File: config.mk
export PLATFORM = asap7
export DESIGN_NAME = layer_sched
export DESIGN_NICKNAME = d
export VERILOG_FILES = /design/src/rtl/layer_sched.sv
export SDC_FILE = /design/constraint.sdc
export NUM_CORES = 1
export LEC_CHECK = 0
export ABC_AREA = 0
export BUFFER_PORTS_ARGS = -buffer_cell BUFx2_ASAP7_75t_R
export CORE_UTILIZATION = 51
export CORNER = BC
export DETAILED_ROUTE_END_ITERATION = 8
export GPL_TIMING_DRIVEN = 0
export HOLD_SLACK_MARGIN = 2.0
export PLACE_DENSITY = 0.69
export SLEW_MARGIN = 20
export SYNTH_ARGS = -nofsm -noshare
export SYNTH_HDL_FRONTEND = slang
export SYNTH_SLANG_ARGS = --single-unit
File: constraint.sdc
# times in ps, capacitances in fF
create_clock -name clk -period 405 [get_ports clk]
set_input_delay 40.5 -clock clk [delete_from_list [all_inputs] [get_ports clk]]
set_output_delay 40.5 -clock clk [all_outputs]
set_load 1 [all_outputs]
File: src/rtl/layer_sched.sv
// layer_sched
//   Sequences the conv/pool engine through one full layer. Each channel group
//   is run by holding engine_valid until the engine pulses group_done; the
//   scheduler then advances its input-channel / output-row / output-channel
//   counters (mirroring the engine's own) and pulses done after the last group.
//   A watchdog flags a stalled engine, and abort cancels the layer from any
//   active state.
//
// Parameters
//   BURST_LEN : channels per group (cur_ic step; cur_oc step for pooling ops)
//   TIMEOUT   : RUN cycles allowed without group_done before a timeout error
//
// Ports
//   clk, rst      : clock, synchronous active-high reset
//   start         : one-cycle layer start request (accepted only in IDLE)
//   abort         : cancel current layer, return to IDLE
//   op_type       : 1 CONV, 2 MPOOL, 3 APOOL (latched on accepted start)
//   i_channel     : input channel count  (latched on accepted start)
//   o_channel     : output channel count (latched on accepted start)
//   o_side        : output rows per channel (latched on accepted start)
//   group_done    : engine pulse, current channel group finished
//   engine_valid  : run command to the engine, high throughout RUN
//   busy          : high in any state other than IDLE
//   done          : one-cycle pulse at layer completion
//   err, err_code : sticky error flag and code (1 bad config, 2 timeout)
//   cur_ic, cur_row, cur_oc : current group position
module layer_sched #(
  parameter int BURST_LEN = 8,
  parameter int TIMEOUT   = 65535
) (
  input  logic        clk,
  input  logic        rst,
  input  logic        start,
  input  logic        abort,
  input  logic [2:0]  op_type,
  input  logic [15:0] i_channel,
  input  logic [15:0] o_channel,
  input  logic [7:0]  o_side,
  input  logic        group_done,
  output logic        engine_valid,
  output logic        busy,
  output logic        done,
  output logic        err,
  output logic [1:0]  err_code,
  output logic [15:0] cur_ic,
  output logic [7:0]  cur_row,
  output logic [15:0] cur_oc
);

  typedef enum logic [2:0] {
    IDLE,
    RUN,
    NEXT,
    GAP,
    DONE,
    ERR
  } state_t;

  state_t      state;
  logic [2:0]  cfg_op;
  logic [15:0] cfg_ic;
  logic [15:0] cfg_oc;
  logic [7:0]  cfg_side;
  logic [31:0] wdog;

  logic        bad_cfg;
  logic [16:0] ic_sum;
  logic [16:0] oc_sum;
  logic [8:0]  row_sum;
  logic        ic_more;
  logic        row_more;
  logic        oc_end;

  // 17-bit sums keep the channel comparisons free of wrap-around.
  always_comb begin
    bad_cfg  = (op_type == 3'd0) || (op_type > 3'd3) ||
               (i_channel == '0) || (o_side == '0) || (o_channel == '0);
    ic_sum   = {1'b0, cur_ic} + 17'(BURST_LEN);
    oc_sum   = {1'b0, cur_oc} + ((cfg_op == 3'd1) ? 17'd1 : 17'(BURST_LEN));
    row_sum  = {1'b0, cur_row} + 9'd1;
    ic_more  = ic_sum < {1'b0, cfg_ic};
    row_more = row_sum < {1'b0, cfg_side};
    oc_end   = oc_sum >= {1'b0, cfg_oc};
  end

  // Outputs are registered: each transition sets the output values that
  // belong to the state being entered.
  always_ff @(posedge clk) begin
    if (rst) begin
      state        <= IDLE;
      cfg_op       <= '0;
      cfg_ic       <= '0;
      cfg_oc       <= '0;
      cfg_side     <= '0;
      wdog         <= '0;
      engine_valid <= 1'b0;
      busy         <= 1'b0;
      done         <= 1'b0;
      err          <= 1'b0;
      err_code     <= '0;
      cur_ic       <= '0;
      cur_row      <= '0;
      cur_oc       <= '0;
    end else begin
      done <= 1'b0;
      if (abort && (state != IDLE)) begin
        // Abort outranks group_done and the watchdog; counters hold.
        state        <= IDLE;
        engine_valid <= 1'b0;
        busy         <= 1'b0;
        err          <= 1'b0;
        err_code     <= '0;
      end else begin
        case (state)
          IDLE: begin
            if (start) begin
              cfg_op   <= op_type;
              cfg_ic   <= i_channel;
              cfg_oc   <= o_channel;
              cfg_side <= o_side;
              cur_ic   <= '0;
              cur_row  <= '0;
              cur_oc   <= '0;
              wdog     <= '0;
              busy     <= 1'b1;
              if (bad_cfg) begin
                state    <= ERR;
                err      <= 1'b1;
                err_code <= 2'd1;
              end else begin
                state        <= RUN;
                engine_valid <= 1'b1;
              end
            end
          end
          RUN: begin
            // group_done on the expiry cycle still counts as success.
            if (group_done) begin
              state        <= NEXT;
              engine_valid <= 1'b0;
            end else if (wdog == 32'(TIMEOUT - 1)) begin
              state        <= ERR;
              engine_valid <= 1'b0;
              err          <= 1'b1;
              err_code     <= 2'd2;
            end else begin
              wdog <= wdog + 32'd1;
            end
          end
          NEXT: begin
            if (ic_more) begin
              cur_ic <= ic_sum[15:0];
              state  <= GAP;
            end else begin
              cur_ic <= '0;
              if (row_more) begin
                cur_row <= row_sum[7:0];
                state   <= GAP;
              end else begin
                cur_row <= '0;
                cur_oc  <= oc_sum[15:0];
                if (oc_end) begin
                  state <= DONE;
                  done  <= 1'b1;
                end else begin
                  state <= GAP;
                end
              end
            end
          end
          GAP: begin
            state        <= RUN;
            engine_valid <= 1'b1;
            wdog         <= '0;
          end
          DONE: begin
            state <= IDLE;
            busy  <= 1'b0;
          end
          ERR: begin
            // Holds until abort or rst.
            state <= ERR;
          end
          default: begin
            state        <= IDLE;
            engine_valid <= 1'b0;
            busy         <= 1'b0;
          end
        endcase
      end
    end
  end

endmodule

== Yosys cells after proc, flatten, opt, wreduce, memory -nomap -nowiden ==
Cells that the tools add are included.

* Register bits after elaboration: 124
* Latch bits: 0
* RAM bits: 0
* Bits in read-only memories: 0
* Memories: 0

* $add $sub $neg: 4
* Multipliers: 0
* Divide/modulo/power cells: 0
* $lt $le $gt $ge: 4
* Eq/ne operators: 16
* Shift operators: 0
* Multiplexer cells: 41
* Bitwise gates (word level): 4
* Reductions and logical operators: 27

{| class="wikitable"
|+ Operators with widths
! operator !! count
|-
| two-way mux 32 bit || 3
|-
| one-hot mux 32 bit (3 select lines) || 1
|-
| two-way mux 16 bit || 4
|-
| one-hot mux 16 bit (2 select lines) || 2
|-
| adder 32 x 1 -> 32 bit (second input constant) || 1
|-
| == test 32 x 16 -> 1 bit (second input constant) || 1
|-
| logical NOT 16 bit || 2
|-
| two-way mux 8 bit || 3
|-
| two-way mux 3 bit || 7
|-
| adder 16 x 4 -> 17 bit || 1
|-
| adder 16 x 4 -> 17 bit (second input constant) || 1
|-
| greater-or-equal comparator 17 x 16 -> 1 bit || 1
|-
| less-than comparator 17 x 16 -> 1 bit || 1
|-
| inequality test 2 bit (second input constant) || 8
|-
| one-hot mux 8 bit (2 select lines) || 1
|-
| one-hot mux 3 bit (5 select lines) || 1
|-
| AND reduction 5 bit || 3
|-
| two-way mux 1 bit || 10
|-
| adder 8 x 1 -> 9 bit (second input constant) || 1
|-
| less-than comparator 9 x 8 -> 1 bit || 1
|-
| logical NOT 8 bit || 1
|-
| two-way mux 2 bit || 4
|-
| AND reduction 4 bit || 2
|-
| == test 3 x 1 -> 1 bit (second input constant) || 2
|-
| 20 further kinds || 34
|}

== Logic depth before layout (Yosys ltp) ==
* Depth after elaboration: 8
* Mapped depth: 12
* Depth with buffers taken out: 9

== Worst setup path after synthesis ==
No wires, ideal clock.

* Path type: register to register
* Start: register cur_ic[4]
* End: register cur_ic[15]
* Library setup time: 15.1 ps
* Data arrival time: 308.4 ps
* Setup slack: 81.6 ps
* Stages on the path, launching flop included: 13
* Buffers on the path: 3
* Cells stage by stage: DFFHQNx1 -> BUFx6f -> OR5x1 -> BUFx3 -> OR5x2 -> OR2x2 -> AO32x1 -> OR2x2 -> AOI211x1 -> OA21x2 -> BUFx3 -> AND3x1 -> OA21x2

* Longest elaborated chain between the ends: 4

{| class="wikitable"
|+ RTL lines
! what !! RTL line !! source
|-
| start: declaration || 45 || <nowiki>output logic [15:0] cur_ic,</nowiki>
|-
| start signal: assignment || 152 || <nowiki>cur_ic <= ic_sum[15:0];</nowiki>
|-
| adder 16 x 4 -> 17 bit (*) || 78 || <nowiki>ic_sum = {1'b0, cur_ic} + 17'(BURST_LEN);</nowiki>
|-
| less-than comparator 17 x 16 -> 1 bit || 81 || <nowiki>ic_more = ic_sum < {1'b0, cfg_ic};</nowiki>
|-
| two-way mux 16 bit (*) || 151 || <nowiki>if (ic_more) begin</nowiki>
|-
| one-hot mux 16 bit (2 select lines) (*) || 114 || <nowiki>case (state)</nowiki>
|}

Mark *: on every way between the ends. The rest lies on a longest branch, timed or not.
A chain may end at the register's enable or synchronous reset.

== Final worst setup path ==
* Start: register cur_ic[5]
* End: register cur_row[4]

* Longest elaborated chain between the ends: 4

{| class="wikitable"
|+ RTL lines
! what !! RTL line !! source
|-
| adder 16 x 4 -> 17 bit || 78 ||
|-
| less-than comparator 17 x 16 -> 1 bit || 81 ||
|-
| inequality test 2 bit (no line) || -- ||
|-
| AND reduction 4 bit (no line) || -- ||
|-
| end signal: assignment || 157 || <nowiki>cur_row <= row_sum[7:0];</nowiki>
|-
| end: declaration || 46 || <nowiki>output logic [7:0] cur_row,</nowiki>
|}

No other way between the ends.

==> flow_metrics.py <==
metrics = {
    "timing": {
        "finClkSkew_ps": 4.95,
        "post-route-period-util": 0.862,
        "hold_viol": 0,
        "period_minus_slack_ps": 349,
        "fmax_mhz": 2860,
        "max_slew_margin": 0.811,
        "fin_tns_setup_ps": 0,
        "finalSetupViolations": 0,
        "grt_setup_unrepaired": "no",
        "final_max_slew_viol_count": 0,
        "worstMarginPinSlew_ps": 60.6,
        "holdWs_ps": 9.51,
    },
    "layout": {
        "multi_input_area_um2": 63.6,
        "area_growth_pct": 18.8,
        "utilization": 0.613,
        "diodes": 0,
        "final_common_cell": "BUFx2",
        "final_cell_mix": "BUFx2 (182), DFFHQNx1 (121), NAND2x1 (82)",
        "n_fill_cell": 1146,
        "fin_nets": 1037,
        "drive_above_1_share": 0.436,
        "layout.cells.non_filler": 1108,
        "ff_latch_area_um2": 35.3,
    },
    "setup_path": {
        "critPathArrivalTime_ps": 402,
        "crit_top_cell": "OA21x2",
        "cp-start-kind": "flop",
        "cp-end-kind": "flop",
        "critPathMaxFanout": 10,
        "crit_required_ps": 457,
        "critPathKind": "reg -> reg",
        "crit_slowest_cell": "OR5x2",
        "cp_num_buf_inv": 2,
        "max_stage_delay_ps": 49,
        "critPathTopFamily": "simple AND/OR/NAND/NOR gates",
        "cp_cell_sequence": "OR5x1 > BUFx3 > OR5x2 > OR2x2 > AO32x1 > OR2x2 > AOI211x1 > OA21x2 > BUFx3 > OA21x2 > OA21x2",
    },
    "outcome": {
        "status": "finished, final reports clean",
    },
    "clock_network": {
        "numCtsBuffers": 17,
        "clk_latency_ps": 63,
        "clock_sink_count": 121,
        "htreeDepth": 4,
        "cts-root-buf": "BUFx4",
        "post_cts_resized": 0,
        "path_clk_slew_ps": 14,
        "cts_tree": "built",
        "clockBufferDepth": 2,
    },
    "logic_synthesis": {
        "syn_inst": 835,
        "yosysSeqAreaShare": 0.331,
        "ys_types": 40,
        "ys_ff_latch": 121,
        "ys_warn_count": 1,
        "netlist_area_um2": 106,
        "syn_area_per_cell_um2": 0.127,
    },
    "power_and_ir_drop": {
        "combPwrFrac": 0.318,
        "power.share.clock": 0.353,
        "max-vdd-ir-drop_mv": 4.20,
        "p_int_mw": 1.30,
        "sw_frac_of_total": 0.320,
        "p_seq_frac": 0.329,
        "power_density_nw_per_um2": 15200,
        "p_leak_nw": 83.4,
        "switchingPower_uw": 613,
    },
    "run": {
        "maxCapViolCount": 0,
    },
    "floorplanning": {
        "chipWidth_um": 16.4,
        "start_util": 0.516,
        "dieHeight_um": 16.4,
        "boundaryPins": 94,
        "coreArea_um2": 206,
        "fp-row-count": 53,
        "die_area_um2": 271,
    },
    "place": {
        "gp_congestion": 0.568,
        "dp.cells": 1033,
        "portBuffers": 90,
        "dp_hpwl_um": 1750,
    },
    "global_routing": {
        "grt_start_max_net_pins": 17,
        "grt_overflow_total": 0,
        "grt_pass1_wl_um": 3690,
        "grt_pass1_vias": 7515,
        "grt_usage": 0.107,
    },
    "drt": {
        "wl_per_cell_um": 2.12,
        "vias": 8300,
        "ant_nets": 0,
        "drtPass1Iterations": 4,
        "viasPerCell": 7.49,
        "drt_wl_total_um": 2350,
        "drtIter0Drc": 155,
        "drc": 0,
    },
    "hold_path": {
        "hold_path_class": "in -> reg",
    },
}
==> worst reg2reg max path, stage delays in order (launching register included) <==
cell	delay (ps)
DFFHQNx1	49
OR5x1	35
BUFx3	20
OR5x2	50
OR2x2	29
AO32x1	25
OR2x2	18
AOI211x1	25
OA21x2	31
BUFx3	23
OA21x2	19
OA21x2	15
==> power by group through the flow <==
stage               logic, mW  registers, mW  clock network, mW
finish                  0.610          0.630              0.678
global route            0.636          0.634              0.698
CTS                     0.607          0.630              0.682
detailed placement      0.596          0.644                  0
global placement        0.595          0.644                  0
floorplan               0.515          0.635                  0
==> sequential cells by signal (all words and copies together), names as in the netlist, 2 cells and up <==
| name | flops |
|---|---|
| cur_row | 8 |
| cur_ic | 13 |
| wdog | 32 |
| cur_oc | 16 |
| err_code | 2 |
| cfg_op | 3 |
| state | 3 |
| cfg_ic | 16 |
| cfg_oc | 16 |
| cfg_side | 8 |
==> synthesized netlist by cell type <==
master	n	area, µm²
OA211x2	64	7.46
BUFx3	5	0.437
OAI22x1	2	0.292
OA21x2	20	2.04
AND2x2	31	2.71
AO21x1	41	3.59
AO31x2	9	2.10
OA22x2	8	1.17
TIELOx1	1	0.0437
BUFx2	49	3.57
OAI21x1	20	2.33
AO33x2	2	0.292
OA31x2	4	0.875
OA33x2	1	0.146
AND3x2	1	0.102
AND3x1	42	3.67
MAJx2	5	0.656
NAND2x2	1	0.146
OR4x1	35	3.57
AOI22x1	3	0.437
OR3x1	47	4.11
XOR2x2	13	2.08
AO22x1	7	0.919
OR2x2	23	2.01
AO222x2	4	0.700
AOI21x1	17	1.98
INVx1	74	3.24
NOR3x1	3	0.481
XNOR2x2	29	4.65
NAND2x1	82	7.17
NAND3x1	1	0.160
AND4x1	14	1.43
AO32x1	9	1.05
OR5x1	12	1.40
AOI211x1	9	1.57
NOR2x1	21	1.84
BUFx6f	2	0.292
OR5x2	1	0.131
AO221x1	2	0.292
DFFHQNx1	121	35.3
==> path summary, 6_finish.rpt <==
| check | start | end | slack (ps) | depth (start not counted) |
|---|---|---|---|---|
| setup / recovery | cur_ic[5]$_SDFFE_PP0P_ | cur_row[4]$_SDFFE_PP0P_ | 56 | 11 |
| hold / removal | op_type[1] | cfg_op[1]$_SDFFE_PP0P_ | 10 | 3 |
| setup reg to reg | cur_ic[5]$_SDFFE_PP0P_ | cur_row[4]$_SDFFE_PP0P_ | 56 | 11 |
| hold reg to reg | wdog[8]$_SDFFE_PP0P_ | wdog[8]$_SDFFE_PP0P_ | 46 | 2 |
==> final cells by class <==
cell class	count	area share
buffer	56	0.0340
clock buffer	23	0.0474
clock inverter	9	0.00911
inverter	74	0.0256
multi-input combinational	583	0.503
sequential	121	0.279
tap	106	0.0244
tie	3	0.00104
timing repair buffer	133	0.0767
==> logic make-up (layout without fill, tap and decap cells) <==
| logic type | Yosys count | in the layout | synth area share |
|---|---|---|---|
| AOI/OAI and AO/OA | 222 | 222 | 0.256 |
| xor gates and xnor gates | 42 | 42 | 0.0633 |
| adders and majority gates | 5 | 5 | 0.00616 |
| buffers and inverters | 130 | 295 | 0.0708 |
| DFF | 121 | 121 | 0.331 |
| other | 1 | 3 | 0.000411 |
| and+or+nand+nor | 314 | 314 | 0.272 |
==> timing repair <==
item / 4_1_cts / 5_1_grt
setup buffers: 0 / 0
hold endpoints to repair: 43 / 0
setup endpoints to repair: 0 / 0
hold buffers: 43 / 0
==> metrics by stage <==
| step | power [mW] | setup slack, ps | area, µm² |
|---|---|---|---|
| 6_report | 1.92 | 55.8 | 126 |
| 5_1_grt | 1.97 | 47.9 | 126 |
| 4_1_cts | 1.92 | 61.2 | 126 |
| 3_5_place_dp | 1.24 | 58.3 | 116 |
| 3_3_place_gp | 1.24 | 58.4 | 116 |
| 2_1_floorplan | 1.15 | 81.6 | 107 |
==> layer usage <==
layer	GRT usage	vias up	routed length, µm
M4	0.0281	69	211
M7	0	-	0
M1	-	3297	-
M3	0.201	418	1080
M2	0.269	4516	996
M6	0	0	0
M5	0.0252	0	56
(Power assumes the default switching activity.)
